### config.mk
export PLATFORM = asap7
export DESIGN_NAME = fire2_3_expand_1_sched_flat
export DESIGN_NICKNAME = d
export VERILOG_FILES = /design/src/rtl/fire2_3_expand_1_sched_if.sv /design/src/rtl/fire2_3_expand_1_sched.sv /design/src/flat_wrapper.sv
export SDC_FILE = /design/constraint.sdc
export NUM_CORES = 1
export LEC_CHECK = 0
export BUFFER_PORTS_ARGS = -buffer_cell BUFx3_ASAP7_75t_R
export CORE_MARGIN = 1
export CORE_UTILIZATION = 38
export CORNER = TC
export CTS_CLUSTER_DIAMETER = 10
export CTS_CLUSTER_SIZE = 16
export DETAILED_ROUTE_END_ITERATION = 16
export PLACE_DENSITY = 0.61
export SLEW_MARGIN = 30
export SYNTH_ARGS = -nofsm -noshare
export SYNTH_HDL_FRONTEND = slang
export SYNTH_SLANG_ARGS = --single-unit
export TNS_END_PERCENT = 30
### constraint.sdc
# times in ps, capacitances in fF
create_clock -name clk -period 314 [get_ports clk]
set_input_delay 47.1 -clock clk [delete_from_list [all_inputs] [get_ports clk]]
set_output_delay 47.1 -clock clk [all_outputs]
set_load 2 [all_outputs]
### src/rtl/fire2_3_expand_1_sched_if.sv
// Bundle of request, sample, acknowledge and address/strobe signals shared
// between the expand-1 scheduler and its surroundings.
interface fire2_3_expand_1_sched_if #(
  parameter int IA_W = 16,
  parameter int OA_W = 12
);
  logic            req_2;
  logic            req_3;
  logic            sample;
  logic            ram_ack_2;
  logic            ram_ack_3;
  logic            fire2_expand_1_en;
  logic            fire3_expand_1_en;
  logic [IA_W-1:0] ifm_addr;
  logic [OA_W-1:0] ofm_addr;
  logic            ofm_we_2;
  logic            ofm_we_3;
  logic            done_2;
  logic            done_3;
  logic            busy;
  logic            err;

  // Layer chain / array side: issues requests and samples, observes outputs.
  modport master (
    output req_2, req_3, sample, ram_ack_2, ram_ack_3,
    input  fire2_expand_1_en, fire3_expand_1_en, ifm_addr, ofm_addr,
           ofm_we_2, ofm_we_3, done_2, done_3, busy, err
  );

  // Scheduler side.
  modport slave (
    input  req_2, req_3, sample, ram_ack_2, ram_ack_3,
    output fire2_expand_1_en, fire3_expand_1_en, ifm_addr, ofm_addr,
           ofm_we_2, ofm_we_3, done_2, done_3, busy, err
  );
endinterface

### src/rtl/fire2_3_expand_1_sched.sv
// Arbiter and sequencer for the shared fire2/fire3 expand-1x1 MAC array.
// Grants the array to one layer at a time (fire2 wins ties), walks the
// input-feature-map addresses, strobes output writes on each array sample,
// then waits for the output RAM acknowledge before reporting completion.
module fire2_3_expand_1_sched #(
  parameter int WOUT = 64,
  parameter int CHIN = 16,
  parameter int IA_W = $clog2(WOUT*WOUT*CHIN),
  parameter int OA_W = $clog2(WOUT*WOUT)
) (
  input logic                        clk,
  input logic                        rst,
  fire2_3_expand_1_sched_if.slave    bus
);

  localparam int NPIX = WOUT * WOUT;
  localparam int SW   = $clog2(CHIN + 1);

  localparam logic [SW-1:0]   SLOT_STALL = SW'(CHIN);
  localparam logic [SW-1:0]   SLOT_LAST  = SW'(CHIN - 1);
  localparam logic [OA_W-1:0] PIX_LAST   = OA_W'(NPIX - 1);

  typedef enum logic [2:0] {IDLE, RUN2, ACK2, RUN3, ACK3} state_e;

  state_e          state_q, state_d;
  logic            pend_2_q, pend_2_d;
  logic            pend_3_q, pend_3_d;
  logic [SW-1:0]   s_q, s_d;
  logic [OA_W-1:0] p_q, p_d;
  logic [IA_W-1:0] ifm_addr_q, ifm_addr_d;
  logic [OA_W-1:0] ofm_addr_q, ofm_addr_d;
  logic            en_2_q, en_2_d;
  logic            en_3_q, en_3_d;
  logic            done_2_q, done_2_d;
  logic            done_3_q, done_3_d;
  logic            busy_q, busy_d;
  logic            err_q, err_d;

  // Next-state logic: request capture, arbitration, counters and completion.
  always_comb begin
    // NOTE: every signal gets a default first so no path leaves it unassigned,
    // which would otherwise infer a latch.
    state_d    = state_q;
    pend_2_d   = pend_2_q;
    pend_3_d   = pend_3_q;
    s_d        = s_q;
    p_d        = p_q;
    ifm_addr_d = ifm_addr_q;
    ofm_addr_d = ofm_addr_q;
    done_2_d   = 1'b0;
    done_3_d   = 1'b0;
    err_d      = err_q;

    // A request for the layer already holding the array is dropped and flagged;
    // a request for the other layer waits in its pending flag.
    if (bus.req_2) begin
      if (state_q == RUN2 || state_q == ACK2) err_d    = 1'b1;
      else                                    pend_2_d = 1'b1;
    end
    if (bus.req_3) begin
      if (state_q == RUN3 || state_q == ACK3) err_d    = 1'b1;
      else                                    pend_3_d = 1'b1;
    end

    case (state_q)
      IDLE: begin
        if (pend_2_q) begin
          state_d    = RUN2;
          pend_2_d   = 1'b0;
          s_d        = '0;
          p_d        = '0;
          ifm_addr_d = '0;
        end else if (pend_3_q) begin
          state_d    = RUN3;
          pend_3_d   = 1'b0;
          s_d        = '0;
          p_d        = '0;
          ifm_addr_d = '0;
        end
      end

      RUN2, RUN3: begin
        // Slot/pixel walk; the address holds on the stall slot and the whole
        // walk freezes on the stall slot of the final pixel.
        if (!(p_q == PIX_LAST && s_q == SLOT_STALL)) begin
          if (s_q == SLOT_STALL) begin
            s_d        = '0;
            p_d        = p_q + OA_W'(1);
            ifm_addr_d = ifm_addr_q + IA_W'(1);
          end else begin
            s_d = s_q + SW'(1);
            if (s_q != SLOT_LAST) ifm_addr_d = ifm_addr_q + IA_W'(1);
          end
        end
        // Each sample writes one pixel; the last pixel's sample ends the run.
        if (bus.sample) begin
          ofm_addr_d = ofm_addr_q + OA_W'(1);
          if (ofm_addr_q == PIX_LAST) state_d = (state_q == RUN2) ? ACK2 : ACK3;
        end
      end

      ACK2: begin
        if (bus.ram_ack_2) begin
          state_d    = IDLE;
          done_2_d   = 1'b1;
          ofm_addr_d = '0;
        end
      end

      ACK3: begin
        if (bus.ram_ack_3) begin
          state_d    = IDLE;
          done_3_d   = 1'b1;
          ofm_addr_d = '0;
        end
      end

      default: state_d = IDLE;
    endcase

    en_2_d = (state_d == RUN2);
    en_3_d = (state_d == RUN3);
    busy_d = (state_d != IDLE);
  end

  // State and registered outputs; an asynchronous reset aborts any layer.
  always_ff @(posedge clk or negedge rst) begin
    // NOTE: asynchronous active-low reset clears every flop, so outputs drop
    // to zero immediately without waiting for a clock edge.
    if (!rst) begin
      state_q    <= IDLE;
      pend_2_q   <= 1'b0;
      pend_3_q   <= 1'b0;
      s_q        <= '0;
      p_q        <= '0;
      ifm_addr_q <= '0;
      ofm_addr_q <= '0;
      en_2_q     <= 1'b0;
      en_3_q     <= 1'b0;
      done_2_q   <= 1'b0;
      done_3_q   <= 1'b0;
      busy_q     <= 1'b0;
      err_q      <= 1'b0;
    end else begin
      // NOTE: non-blocking assignments so every flop samples pre-edge values.
      state_q    <= state_d;
      pend_2_q   <= pend_2_d;
      pend_3_q   <= pend_3_d;
      s_q        <= s_d;
      p_q        <= p_d;
      ifm_addr_q <= ifm_addr_d;
      ofm_addr_q <= ofm_addr_d;
      en_2_q     <= en_2_d;
      en_3_q     <= en_3_d;
      done_2_q   <= done_2_d;
      done_3_q   <= done_3_d;
      busy_q     <= busy_d;
      err_q      <= err_d;
    end
  end

  // Write strobes follow the sample in the same cycle, gated by the owner.
  assign bus.ofm_we_2          = bus.sample && (state_q == RUN2);
  assign bus.ofm_we_3          = bus.sample && (state_q == RUN3);
  assign bus.fire2_expand_1_en = en_2_q;
  assign bus.fire3_expand_1_en = en_3_q;
  assign bus.ifm_addr          = ifm_addr_q;
  assign bus.ofm_addr          = ofm_addr_q;
  assign bus.done_2            = done_2_q;
  assign bus.done_3            = done_3_q;
  assign bus.busy              = busy_q;
  assign bus.err               = err_q;

endmodule

### src/flat_wrapper.sv
// flat-port wrapper written by rule: the top's interface ports become plain ports
module fire2_3_expand_1_sched_flat 
#(
  parameter int WOUT = 64,
  parameter int CHIN = 16,
  parameter int IA_W = $clog2(WOUT*WOUT*CHIN),
  parameter int OA_W = $clog2(WOUT*WOUT)
)
  (clk, rst, bus_req_2, bus_req_3, bus_sample, bus_ram_ack_2, bus_ram_ack_3, bus_fire2_expand_1_en, bus_fire3_expand_1_en, bus_ifm_addr, bus_ofm_addr, bus_ofm_we_2, bus_ofm_we_3, bus_done_2, bus_done_3, bus_busy, bus_err);
  fire2_3_expand_1_sched_if #(.IA_W(IA_W), .OA_W(OA_W)) bus_i ();
  input logic clk;
  input logic rst;
  input wire logic [$bits(bus_i.req_2)-1:0] bus_req_2;
  input wire logic [$bits(bus_i.req_3)-1:0] bus_req_3;
  input wire logic [$bits(bus_i.sample)-1:0] bus_sample;
  input wire logic [$bits(bus_i.ram_ack_2)-1:0] bus_ram_ack_2;
  input wire logic [$bits(bus_i.ram_ack_3)-1:0] bus_ram_ack_3;
  output wire logic [$bits(bus_i.fire2_expand_1_en)-1:0] bus_fire2_expand_1_en;
  output wire logic [$bits(bus_i.fire3_expand_1_en)-1:0] bus_fire3_expand_1_en;
  output wire logic [$bits(bus_i.ifm_addr)-1:0] bus_ifm_addr;
  output wire logic [$bits(bus_i.ofm_addr)-1:0] bus_ofm_addr;
  output wire logic [$bits(bus_i.ofm_we_2)-1:0] bus_ofm_we_2;
  output wire logic [$bits(bus_i.ofm_we_3)-1:0] bus_ofm_we_3;
  output wire logic [$bits(bus_i.done_2)-1:0] bus_done_2;
  output wire logic [$bits(bus_i.done_3)-1:0] bus_done_3;
  output wire logic [$bits(bus_i.busy)-1:0] bus_busy;
  output wire logic [$bits(bus_i.err)-1:0] bus_err;
  assign bus_i.req_2 = bus_req_2;
  assign bus_i.req_3 = bus_req_3;
  assign bus_i.sample = bus_sample;
  assign bus_i.ram_ack_2 = bus_ram_ack_2;
  assign bus_i.ram_ack_3 = bus_ram_ack_3;
  assign bus_fire2_expand_1_en = bus_i.fire2_expand_1_en;
  assign bus_fire3_expand_1_en = bus_i.fire3_expand_1_en;
  assign bus_ifm_addr = bus_i.ifm_addr;
  assign bus_ofm_addr = bus_i.ofm_addr;
  assign bus_ofm_we_2 = bus_i.ofm_we_2;
  assign bus_ofm_we_3 = bus_i.ofm_we_3;
  assign bus_done_2 = bus_i.done_2;
  assign bus_done_3 = bus_i.done_3;
  assign bus_busy = bus_i.busy;
  assign bus_err = bus_i.err;
  fire2_3_expand_1_sched #(.WOUT(WOUT), .CHIN(CHIN), .IA_W(IA_W), .OA_W(OA_W)) u_core (.clk(clk), .rst(rst), .bus(bus_i));
endmodule
After elaboration in Yosys (flattened, before gate mapping)
Index checks and enable logic that the tools add are counted.

operators by class
  multiplexer cells = 45
  reduce and logical (&&, ||, !) cells = 14
  $add $sub $neg = 4
  equality and inequality tests = 17

operator list
  operator               number
  $mux 12                7
  $mux 16                5
  $pmux 12 s3            1
  $pmux 16 s2            1
  $add 12x1->12 const B  2
  $eq 12x12->1 const B   2
  $pmux 12 s2            1
  $mux 3                 7
  $mux 5                 4
  $mux 1                 17
  $add 16x1->16 const B  1
  $pmux 3 s4             1
  $reduce_and 4->1       3
  $pmux 5 s2             1
  $eq 3x2->1 const B     3
  $ne 2x2->1 const B     4
  $eq 3x1->1 const B     2
  $ne 3x1->1 const B     2
  $reduce_bool 3->1      2
  $add 5x1->5 const B    1
  $eq 5x5->1 const B     1
  $ne 5x4->1 const B     1
  $eq 3x3->1 const B     1
  $logic_and 1x1->1      3
  6 further kinds        7

word-level totals
  logic and storage cells = 93
  flip-flop bits (word level) = 56
  input bits = 7

Depth between registers and ports, before layout
Gate-level depths: netlist of run 1.

  depth after elaboration = 7
  depth in mapped cells = 9

Worst setup path before layout of run 1
No wires, ideal clock.

  path kind = register to register
  from = register u_core.state_q[0]
  to = register u_core.ifm_addr_q[2], in the netlist u_core.bus.ifm_addr[2]
  stages on the path, launching flop included = 9
  setup slack = -29.8 ps
  data arrival time = 322.2 ps
  cells stage by stage = DFFASRHQNx1 -> INVx1 -> NAND2x1 -> AO32x1 -> BUFx2 -> OR3x1 -> BUFx2 -> OR4x1 -> NAND2x1

on the way
  word-level cells in the longest chain between the ends = 4

RTL lines
  element                                                    line                           RTL
  from (decl)                                                fire2_3_expand_1_sched.sv:25   state_e state_q, state_d;
  from (signal assigned)                                     fire2_3_expand_1_sched.sv:146  state_q <= state_d;
  $eq 3x2->1 / $eq 3x1->1 (equally long branches)            fire2_3_expand_1_sched.sv:65   case (state_q)
  $reduce_or 2->1                                            fire2_3_expand_1_sched.sv:65
  $ne 3x1->1 (no source line), or another cell as far along  --
  $reduce_and 4->1 (no source line)                          --
  to (signal assigned)                                       fire2_3_expand_1_sched.sv:151  ifm_addr_q <= ifm_addr_d;
  to (decl)                                                  fire2_3_expand_1_sched.sv:30   logic [IA_W-1:0] ifm_addr_q, ifm_addr_d;

Several ways; a longest one is shown, not always the timed one.
A chain may end at the register's enable or synchronous reset.

Final worst setup path of run 1
  from = register u_core.ofm_addr_q[2], in the netlist u_core.bus.ofm_addr[2]
  to = register u_core.busy_q, in the netlist u_core.bus.busy

on the way
  word-level cells in the longest chain between the ends = 5

RTL lines
  element                 line                           RTL
  from (decl)             fire2_3_expand_1_sched.sv:31   logic [OA_W-1:0] ofm_addr_q, ofm_addr_d;
  from (signal assigned)  fire2_3_expand_1_sched.sv:152  ofm_addr_q <= ofm_addr_d;
  $eq 12x12->1            fire2_3_expand_1_sched.sv:98   if (ofm_addr_q == PIX_LAST) state_d = (state_q == RUN2) ? ACK2 : ACK3;
  $mux 3                  fire2_3_expand_1_sched.sv:98
  $mux 3                  fire2_3_expand_1_sched.sv:96   if (bus.sample) begin
  $pmux 3 s4              fire2_3_expand_1_sched.sv:65
  $reduce_bool 3->1       fire2_3_expand_1_sched.sv:123  busy_d = (state_d != IDLE);
  net u_core.busy_d       fire2_3_expand_1_sched.sv:36   logic busy_q, busy_d;
  to (signal assigned)    fire2_3_expand_1_sched.sv:157  busy_q <= busy_d;
  to (decl)               fire2_3_expand_1_sched.sv:36

The timed path passes the listed nets, and every way through them passes these cells.

==> summary.md, run 1 <==
| Metric | Value |
|---|---|
| Status | finished, violations left |
| Failing checks | negative setup slack |
| Die ar. | 172.3 um^2 |
| Die H | 13.13 um |
| Final hold vios | 0 |
| M4 Wirelength | 67 um |
| Avg Vias per Cell | 6.398 |
| Post-Place Cells | 553 |
| Share of cells above drive strength 1 | 33.68% |
| Leakage | 48.36 nW |
| Final Slew Violations | 0 |
| Register-to-Register Path Depth | 6 |
| Multi-input gate area | 22.42 um^2 |
| Synthesis Warnings | 1 |
| # diodes | 0 |
| Crit Path Class | reg2reg |
| Worst-Skew Late Latency | 62 ps |
| Post-route ant nets | 0 |
| Mapped Area | 47.05 um^2 |
| Worst r2r dst | u_core.bus.busy$_DFF_PN0_ |
| Nets | 488 |
| First-pass detailed-route iteration total | 3 |
| Clock sinks | 56 |
| Slowest CP cell | DFFASRHQNx1 |
| Setup bufs post-CTS | 0 |
| Layout Skew | 6.424 ps |
| Main area contributors after synthesis | DFFASRHQNx1, AO21x1, OAI21x1 |
| Gr usage total | 6.464% |
| Fin cells | 561 |
| Fillers | 681 |
| Drt drc | 0 |
| Setup repair after global routing missed its margin | yes |
| Clock root cell | BUFx4 |
| HP Class | in2async |
| Critical Path End Type | register |
| Rows | 40 |
| Post-route setup slack | -0.9379 ps |
| PortBufs | 42 |
| Final Core Density | 49.80% |
| Initial DRC Count | 64 |
| Largest net degree at the start of global routing | 57 |
| Slew headroom | 36.01% |
| CP max FO | 4 |
| Synthesis-stage register bit count | 56 |
| Largest stage delay, worst path | 66 ps |
| Maximum vdd drop | 4.706 mV |
| CTS Buf Count | 5 |
| Startpoint Class | register |
| Gpl congestion | 0.5401 |
| Worst-margin pin slew | 204.8 ps |
| Critical Path RT | 369 ps |
| WL M2 | 364 um |
| Worst-path clk slew | 29 ps |
| # Max-Cap Violations | 0 |
| Ys async rst share | 100.0% |
| Register area share after synthesis | 45.12% |
| Final HPWL DP | 681.2 um |
| Starting Density | 39.35% |
| Die span in x | 13.13 um |
| Crit path cell chain | OR3x1 -> OR5x1 -> OR5x1 -> AND3x1 -> OR3x1 -> OR3x1 |
| Vias in the first global route | 3361 |
| Fin crit period | 314.9 ps |
| Finish-stage setup viols | 1 |
| CTS tree | done |
| Fmax | 3175 MHz |
| Register area | 21.23 um^2 |
| DR WL M3 | 455 um |
| Area Overhead vs Synth | 26.56% |
| Ys flop type | DFFASRHQNx1 |
| Worst reg-to-reg setup slack | -0.9 ps |
| Data arrival, critical path | 369 ps |
| Synth Instances | 345 |
| IO Count | 43 |
| H-tree Lvls | 2 |
| Pwr per Cell Area | 15800 nW/um^2 |
| Top cell type's share of synthesized area | 45.12% |
| Max Buffers Root-to-Sink | 2 |
| Avg Inst Size Synth | 0.1364 um^2 |
| Grt total ovfl | 0 |
| Leading cell type in the layout, fill and taps excluded | BUFx3 |
| DR WL/cell | 1.615 um |
| Crit share post-route | 100.3% |
| Wire length of the first global-routing pass | 1520 um |
| Reg2reg start | u_core.bus.ofm_addr[2]$_DFFE_PN0P_ |
| Detailed Route WL | 906 um |
| Largest area contributor in the netlist | DFFASRHQNx1 |
| Vias | 3589 |
| Core Box Area | 119.6 um^2 |
| Synth cell types | 28 |
| Commonest cells after routing, fill and taps aside | BUFx3, DFFASRHQNx1, TIEHIx1, INVx1, AO21x1 |
| Uppermost layer routed | M5 |
| Cell mode on critical path | OR3x1 |
## worst max-delay path by stage
stage,start,endpoint,slack [ps],cells past startpoint
final,u_core.bus.ofm_addr[2]$_DFFE_PN0P_,u_core.bus.busy$_DFF_PN0_,-0.9,6
after detailed placement,u_core.bus.ofm_addr[5]$_DFFE_PN0P_,u_core.bus.busy$_DFF_PN0_,3,6
after global placement,u_core.bus.ofm_addr[3]$_DFFE_PN0P_,u_core.bus.busy$_DFF_PN0_,5,6
after CTS,u_core.bus.ofm_addr[5]$_DFFE_PN0P_,u_core.bus.busy$_DFF_PN0_,-3,6
after floorplan,u_core.bus.ofm_addr[0]$_DFFE_PN0P_,u_core.bus.busy$_DFF_PN0_,-28,7
after global routing,u_core.bus.ofm_addr[2]$_DFFE_PN0P_,u_core.bus.busy$_DFF_PN0_,-9,6
## state kept, by name, summed over array words and instances (netlist names), 3 cells and up
signal / cells
u_core.bus.ifm_addr: 16
u_core.bus.ofm_addr: 12
u_core.p_q: 12
u_core.s_q: 5
u_core.state_q: 3
## cells by family (layout without fill, tap and decap cells)
kind of cell | count (synthesis) | after routing | share of synthesized area (%)
flops | 56 | 56 | 45.12
buf+inv | 68 | 149 | 7.530
xor+xnor | 8 | 8 | 2.727
simple gates | 111 | 111 | 22.13
other cells | 1 | 56 | 0.09297
compound gates | 101 | 101 | 22.40
## routing by layer
metal / track usage, % / vias up
M5: 1.678 / 0
M7: 0 / -
M3: 13.08 / 160
M4: 2.034 / 23
M1: - / 1397
M6: 0 / 0
M2: 14.71 / 2009
## cell type report
cell class / count / share of cell area, %
multi-input combinational: 220 / 37.66
sequential: 56 / 35.65
timing repair buffer: 91 / 13.54
tie: 56 / 4.114
tap: 80 / 3.918
inverter: 51 / 3.771
clock buffer: 6 / 1.200
clock inverter: 1 / 0.1469
## per-stage QoR
step / hold slack, ps / total power, mW / setup TNS (ps) / cell area, um^2 / setup slack, ps
2_1_floorplan: 25.94 / 0.6873 / -232.2 / 49.56 / -27.59
6_report: 3.156 / 0.9405 / -0.9379 / 59.54 / -0.9379
4_1_cts: 3.276 / 0.9438 / -2.565 / 59.47 / -2.565
3_5_place_dp: 65.85 / 0.8348 / 0 / 58.48 / 2.817
5_1_grt: 1.219 / 0.9811 / -17.80 / 59.54 / -8.875
3_3_place_gp: 66.20 / 0.8310 / 0 / 58.48 / 5.402
## cells in the mapped netlist (4+ instances only)
master,n
NOR3x1,4
OAI21x1,21
AND4x1,4
AO32x1,9
INVx1,51
OR5x1,4
OR4x1,9
BUFx2,16
XNOR2x2,7
NOR2x1,13
AND3x1,15
OA211x2,4
NAND2x1,9
AO21x1,38
DFFASRHQNx1,56
OA21x2,21
AND2x2,18
OR3x1,25
OR2x2,8
## power breakdown
group / internal (mW) / switching, mW / leakage [nW]
registers: 0.251 / 0.0400 / 8.92
logic: 0.275 / 0.266 / 38.4
clock network: 0.0441 / 0.0649 / 1.01
total: 0.570 / 0.371 / 48.4
## worst max-delay path: cells and delay by family (launching register included)
kind,cells,cell delay (ps)
DFF,1,66
and+or+nand+nor,6,244
## what timing repair did
item / 4_1_cts / 5_1_grt
resized for setup: 2 / 2
hold buffers: 1 / 0
pin swaps: 1 / 6
endpoints found under the hold margin: 1 / 0
endpoints found under the setup margin: 3 / 9
Note: power is estimated with default switching activity, not from simulation.
==> run 2: changes to the inputs <==
--- a/config.mk
+++ b/config.mk
@@ -5,6 +5,7 @@
 export SDC_FILE = /design/constraint.sdc
 export NUM_CORES = 1
 export LEC_CHECK = 0
+export ABC_AREA = 1
 export BUFFER_PORTS_ARGS = -buffer_cell BUFx3_ASAP7_75t_R
 export CORE_MARGIN = 1
 export CORE_UTILIZATION = 38
@@ -12,7 +13,7 @@
 export CTS_CLUSTER_DIAMETER = 10
 export CTS_CLUSTER_SIZE = 16
 export DETAILED_ROUTE_END_ITERATION = 16
-export PLACE_DENSITY = 0.61
+export PLACE_DENSITY = 0.6
 export SLEW_MARGIN = 30
 export SYNTH_ARGS = -nofsm -noshare
 export SYNTH_HDL_FRONTEND = slang
==> summary.md, run 2 <==
| Metric | Value |
|---|---|
| H-tree Lvls | 2 |
| Synth cell types | 31 |
| Die span in x | 13.96 um |
| Fin crit period | 298.1 ps |
| Die H | 13.96 um |
| Synthesis Warnings | 1 |
| Status | completed |
| Die ar. | 194.7 um^2 |
| Final setup TNS | 0 ps |
| Net Sw Power | 0.4195 mW |
| Post-route ant nets | 0 |
| Fmax | 3355 MHz |
| Startpoint Class | register |
| Worst Hold End | u_core.pend_2_q$_DFF_PN0_ |
| Largest area contributor in the netlist | DFFASRHQNx1 |
| Fin cells | 607 |
| Crit share post-route | 94.93% |
| Hold Startpoint | bus_req_2 |
| Switching share of power | 45.06% |
| Crit path max-delay family | simple AND/OR/NAND/NOR gates |
| Worst-Skew Late Latency | 61 ps |
| Crit Path Class | reg2reg |
| Hold Path Stages | 3 |
| Gpl congestion | 0.5387 |
| Finish-stage setup viols | 0 |
| CP max FO | 9 |
| Synthesis-stage register bit count | 56 |
| PortBufs | 42 |
| Layout Skew | 4.106 ps |
| Core Box Area | 137.9 um^2 |
| Multi-input gate area | 28.62 um^2 |
| Nets | 527 |
| CTS tree | done |
| Reg2reg start | u_core.state_q[1]$_DFF_PN0_ |
| Setup bufs post-CTS | 0 |
| Largest net degree at the start of global routing | 57 |
| Ys flop type | DFFASRHQNx1 |
| Main area contributors after synthesis | DFFASRHQNx1, OAI21x1, NAND2x1 |
| Worst r2r dst | u_core.bus.ofm_addr[0]$_DFFE_PN0P_ |
| Most frequent cell after synthesis | OAI21x1 |
| Reg power frac | 32.2% |
| Most frequent cells after synthesis | OAI21x1, INVx1, DFFASRHQNx1 |
| Pwr per Cell Area | 14570 nW/um^2 |
| Share of cells above drive strength 1 | 23.22% |
| Wire length of the first global-routing pass | 1607 um |
| Slowest CP cell | DFFASRHQNx1 |
| Final Slew Violations | 0 |
| WP buf/inv | 2 |
| First-pass detailed-route iteration total | 2 |
| Leakage | 49.82 nW |
| Combinational power share | 55.8% |
| # diodes | 0 |
| Initial DRC Count | 46 |
| Drt drc | 0 |
| IO Count | 43 |
| Clock sinks | 56 |
| HP Class | in2reg |
| Top cell type's share of synthesized area | 39.09% |
| Grt total ovfl | 0 |
| Post-Place Cells | 597 |
| Starting Density | 39.38% |
| Critical Path RT | 357 ps |
| Register area | 21.23 um^2 |
| Vias in the first global route | 3565 |
| Register-to-Register Path Depth | 8 |
| Gr usage total | 6.276% |
| GR Util M4 | 1.715% |
| Register area share after synthesis | 39.09% |
| Slew headroom | 42.40% |
| Max Buffers Root-to-Sink | 2 |
| Worst-margin pin slew | 184.3 ps |
| Data arrival, critical path | 341 ps |
| M3 Usage GRT | 13.09% |
| Mapped Area | 54.31 um^2 |
| DR WL/cell | 1.552 um |
| Clock network power share | 12.0% |
| Ys async rst share | 100.0% |
| Synth Instances | 414 |
| Internal power | 0.5114 mW |
| Maximum vdd drop | 4.752 mV |
| Setup repair after global routing missed its margin | no |
| Worst reg-to-reg setup slack | 16 ps |
| Largest stage delay, worst path | 83 ps |
| Avg Inst Size Synth | 0.1312 um^2 |
| Area Overhead vs Synth | 17.64% |
| Busiest grt layer | M2 |
| Clock root cell | BUFx4 |
| Leading cell type in the layout, fill and taps excluded | OAI21x1 |
| Crit path cell chain | INVx2 -> AND3x2 -> AND2x2 -> AO21x1 -> NOR2x2 -> BUFx3 -> AND2x2 -> NOR2x1 |
| M2 GRT Util | 13.74% |
| Vias | 3689 |
| Worst-path clk slew | 31 ps |
| Avg Vias per Cell | 6.077 |
| CTS Buf Count | 5 |
| Fillers | 735 |
| Final hold vios | 0 |
| Cell mode on critical path | AND2x2 |
| Commonest cells after routing, fill and taps aside | OAI21x1, INVx1, BUFx3, DFFASRHQNx1, TIEHIx1 |
| Rows | 43 |
| Final HPWL DP | 698.3 um |
| # Max-Cap Violations | 0 |
| Detailed Route WL | 942 um |
| Largest register FFs | 16 |
| Critical Path End Type | register |
-- run 2: cell types whose count changed after synthesis, moves of 9 or more --
cell,previous run,this run
OAI21x1,21,81
NAND2x1,9,46
NOR2x1,13,37
AO21x1,38,16
OA21x2,21,6
OR3x1,25,14
INVx1,51,61
AO32x1,9,0
-- run 2: metrics by stage --
stage	instance area, um^2	setup WS, ps	power [mW]	utilization, %	hold slack [ps]
3_5_place_dp	62.83	2.595	0.8283	45.55	59.77
5_1_grt	63.89	4.870	0.9767	46.32	0.9759
2_1_floorplan	56.72	14.93	0.7265	-	25.94
4_1_cts	63.82	1.105	0.9401	46.27	1.870
6_report	63.89	15.92	0.9309	46.32	4.582
3_3_place_gp	62.83	8.456	0.8237	45.55	59.91
-- run 2: cell families (layout without fill, tap and decap cells) --
family / count (synthesis) / after routing / synth area share (%)
AND/OR/NAND/NOR: 151 / 151 / 26.09
AO/OA/AOI/OAI: 116 / 116 / 24.11
buffers and inverters: 82 / 134 / 8.268
flip-flops: 56 / 56 / 39.09
XOR/XNOR: 8 / 8 / 2.362
other: 1 / 56 / 0.08054
-- run 2: worst max-delay path by stage --
| stage | depth (start not counted) | startpoint | end | slack, ps |
|---|---|---|---|---|
| 6_report | 8 | u_core.state_q[1]$_DFF_PN0_ | u_core.bus.ofm_addr[0]$_DFFE_PN0P_ | 16 |
| 3_5_place_dp | 8 | u_core.p_q[1]$_DFFE_PN0P_ | u_core.p_q[11]$_DFFE_PN0P_ | 3 |
| 4_1_cts | 8 | u_core.p_q[1]$_DFFE_PN0P_ | u_core.p_q[11]$_DFFE_PN0P_ | 1 |
| 2_1_floorplan | 9 | u_core.p_q[0]$_DFFE_PN0P_ | u_core.p_q[10]$_DFFE_PN0P_ | 15 |
| 3_3_place_gp | 8 | u_core.p_q[1]$_DFFE_PN0P_ | u_core.p_q[11]$_DFFE_PN0P_ | 8 |
| 5_1_grt | 8 | u_core.state_q[1]$_DFF_PN0_ | u_core.bus.ofm_addr[0]$_DFFE_PN0P_ | 5 |
-- run 2: final cells by class --
| type | count | share of cell area, % |
|---|---|---|
| multi-input combinational | 275 | 44.80 |
| clock buffer | 7 | 1.187 |
| timing repair buffer | 59 | 8.124 |
| sequential | 56 | 33.23 |
| tap | 86 | 3.925 |
| tie | 56 | 3.834 |
| clock inverter | 1 | 0.1369 |
| inverter | 67 | 4.770 |
-- run 2: worst register-to-register path, stage delays in order, from the launching register on --
cell and delay, ps:
DFFASRHQNx1 83, INVx2 18, AND3x2 39, AND2x2 27, AO21x1 26, NOR2x2 19, BUFx3 31, AND2x2 28
NOR2x1 10
-- run 2: per-layer routing --
| metal | wire, um | share of wire [%] | up-vias |
|---|---|---|---|
| M5 | 26 | 2.8 | 0 |
| M4 | 54 | 5.7 | 27 |
| M6 | 0 | 0 | 0 |
| M2 | 378 | 40 | 2055 |
| M3 | 483 | 51 | 130 |
| M7 | 0 | 0 | - |
| M1 | - | - | 1477 |
-- run 2: what timing repair did --
item	in CTS	in global routing
gates resized for setup	0	2
hold buffers	2	0
hold endpoints to repair	2	0
setup endpoints to repair	0	13
-- run 2: power groups by stage --
stage	clock network (mW)	logic, mW	registers (mW)
2_1_floorplan	0	0.423	0.304
3_3_place_gp	0	0.518	0.305
3_5_place_dp	0	0.522	0.306
4_1_cts	0.116	0.524	0.301
5_1_grt	0.122	0.550	0.305
6_report	0.112	0.519	0.300
==> run 3: changes to the inputs <==
--- a/config.mk
+++ b/config.mk
@@ -14,6 +14,7 @@
 export CTS_CLUSTER_SIZE = 16
 export DETAILED_ROUTE_END_ITERATION = 16
 export PLACE_DENSITY = 0.6
+export RECOVER_POWER = 100
 export SLEW_MARGIN = 30
 export SYNTH_ARGS = -nofsm -noshare
 export SYNTH_HDL_FRONTEND = slang
==> summary.md, run 3 (synthesis results as in run 2) <==
| Metric | Value |
|---|---|
| Status | completed |
| Leading cell type in the layout, fill and taps excluded | OAI21x1 |
| IO Count | 43 |
| Wire length of the first global-routing pass | 1607 um |
| Rows | 43 |
| HP Class | in2reg |
| # diodes | 0 |
| Vias | 3677 |
| Hold Startpoint | bus_req_2 |
| Die span in x | 13.96 um |
| Layout Skew | 4.221 ps |
| Detailed Route WL | 942 um |
| Grt total ovfl | 0 |
| Worst reg-to-reg setup slack | 16 ps |
| Final setup TNS | 0 ps |
| Internal power | 0.4987 mW |
| Worst-path clk slew | 31 ps |
| Largest register FFs | 16 |
| Dpl cell area | 62.83 um^2 |
| Clock sinks | 56 |
| Hold_ws | 3.390 ps |
| # Max-Cap Violations | 0 |
| CTS Buf Count | 5 |
| Initial DRC Count | 57 |
| Avg Vias per Cell | 6.058 |
| Fillers | 744 |
| Core Box Area | 137.9 um^2 |
| Critical Path RT | 357 ps |
| Startpoint Class | register |
| Commonest cells after routing, fill and taps aside | OAI21x1, INVx1, DFFASRHQNx1, TIEHIx1, NAND2x1 |
| Die ar. | 194.7 um^2 |
| Nets | 527 |
| Switching share of power | 45.57% |
| Reg power frac | 32.6% |
| Uppermost layer routed | M5 |
| Crit Path Class | reg2reg |
| CTS tree | done |
| DR WL M3 | 482 um |
| WL M2 | 381 um |
| Gpl congestion | 0.5387 |
| Slew headroom | 19.79% |
| Largest net degree at the start of global routing | 57 |
| Max Buffers Root-to-Sink | 2 |
| Leakage | 47.73 nW |
| DR WL/cell | 1.552 um |
| M4 Wirelength | 53 um |
| Drt drc | 0 |
| Register-to-Register Path Depth | 8 |
| Die H | 13.96 um |
| Net Sw Power | 0.4176 mW |
| First-pass detailed-route iteration total | 3 |
| H-tree Lvls | 2 |
| Final HPWL DP | 698.3 um |
| Combinational power share | 55.1% |
| Fmax | 3355 MHz |
| PortBufs | 42 |
| Starting Density | 39.38% |
| Setup repair after global routing missed its margin | no |
| Final hold vios | 0 |
| Maximum vdd drop | 4.646 mV |
| Worst r2r dst | u_core.bus.ofm_addr[0]$_DFFE_PN0P_ |
| Critical Path End Type | register |
| Area Overhead vs Synth | 16.59% |
| Post-route ant nets | 0 |
| Worst-margin pin slew | 256.7 ps |
| Crit share post-route | 94.93% |
| Final Slew Violations | 0 |
| Finish-stage setup viols | 0 |
| Clock root cell | BUFx4 |
| Reg2reg start | u_core.state_q[1]$_DFF_PN0_ |
| Share of cells above drive strength 1 | 22.65% |
| Hold Path Stages | 3 |
| Pwr per Cell Area | 14470 nW/um^2 |
| Fin area | 63.32 um^2 |
| Worst-Skew Late Latency | 61 ps |
| Data arrival, critical path | 341 ps |
| Vias in the first global route | 3565 |
| Worst Hold End | u_core.pend_2_q$_DFF_PN0_ |
| Fin crit period | 298.1 ps |
| Gr usage total | 6.276% |
| CP max FO | 9 |
| Clock network power share | 12.2% |
-- run 3: changes by cell type in the layout (fill, tap and decap cells not counted) --
cell	delta
BUFx2	+36
INVx1	+3
INVx2	-3
BUFx3	-36
-- run 3: metal layers --
| metal | up-vias | track usage (%) |
|---|---|---|
| M5 | 0 | 1.981 |
| M1 | 1477 | - |
| M3 | 123 | 13.09 |
| M6 | 0 | 0 |
| M7 | - | 0 |
| M2 | 2050 | 13.74 |
| M4 | 27 | 1.715 |
-- run 3: per-stage QoR --
| step | power [mW] | setup WS [ps] | util [%] | cells |
|---|---|---|---|---|
| 2_1_floorplan | 0.7265 | 14.93 | - | 469 |
| 3_3_place_gp | 0.8237 | 8.456 | 45.55 | 597 |
| 3_5_place_dp | 0.8283 | 2.595 | 45.55 | 597 |
| 4_1_cts | 0.9401 | 1.105 | 46.27 | 607 |
| 5_1_grt | 0.9621 | 3.593 | 45.91 | 607 |
| 6_report | 0.9164 | 15.92 | 45.91 | 607 |
-- run 3: critical path, stage by stage (launching register included) --
cell         delay, ps
DFFASRHQNx1         83
INVx2               18
AND3x2              38
AND2x2              26
AO21x1              26
NOR2x2              18
BUFx3               31
AND2x2              26
NOR2x1              10
-- run 3: worst max-delay path by stage --
stage | slack, ps | from | end | cells past startpoint
after global routing | 4 | u_core.state_q[2]$_DFF_PN0_ | u_core.bus.ofm_addr[1]$_DFFE_PN0P_ | 8
after floorplan | 15 | u_core.p_q[0]$_DFFE_PN0P_ | u_core.p_q[10]$_DFFE_PN0P_ | 9
after detailed placement | 3 | u_core.p_q[1]$_DFFE_PN0P_ | u_core.p_q[11]$_DFFE_PN0P_ | 8
after global placement | 8 | u_core.p_q[1]$_DFFE_PN0P_ | u_core.p_q[11]$_DFFE_PN0P_ | 8
final | 16 | u_core.state_q[1]$_DFF_PN0_ | u_core.bus.ofm_addr[0]$_DFFE_PN0P_ | 8
after CTS | 1 | u_core.p_q[1]$_DFFE_PN0P_ | u_core.p_q[11]$_DFFE_PN0P_ | 8
-- run 3: layout make-up --
class | instances | area [um^2] | area share (%)
Clock buffer | 7 | 0.7582 | 1.197
Clock inverter | 1 | 0.08748 | 0.1382
Inverter | 67 | 3.003 | 4.743
Multi-Input combinational cell | 275 | 28.62 | 45.20
Sequential cell | 56 | 21.23 | 33.53
Tap cell | 86 | 2.508 | 3.960
Tie cell | 56 | 2.449 | 3.868
Timing Repair Buffer | 59 | 4.666 | 7.368
-- run 3: power groups by stage --
stage / registers [mW] / logic [mW] / clock network [mW]
3_5_place_dp: 0.306 / 0.522 / 0
2_1_floorplan: 0.304 / 0.423 / 0
6_report: 0.299 / 0.505 / 0.112
3_3_place_gp: 0.305 / 0.518 / 0
4_1_cts: 0.301 / 0.524 / 0.116
5_1_grt: 0.304 / 0.536 / 0.122
-- run 3: what timing repair did --
action,CTS,global route
hold buffers,2,0
setup endpoints to repair,0,13
gates resized for setup,0,2
endpoints found under the hold margin,2,0
setup buffers,0,0
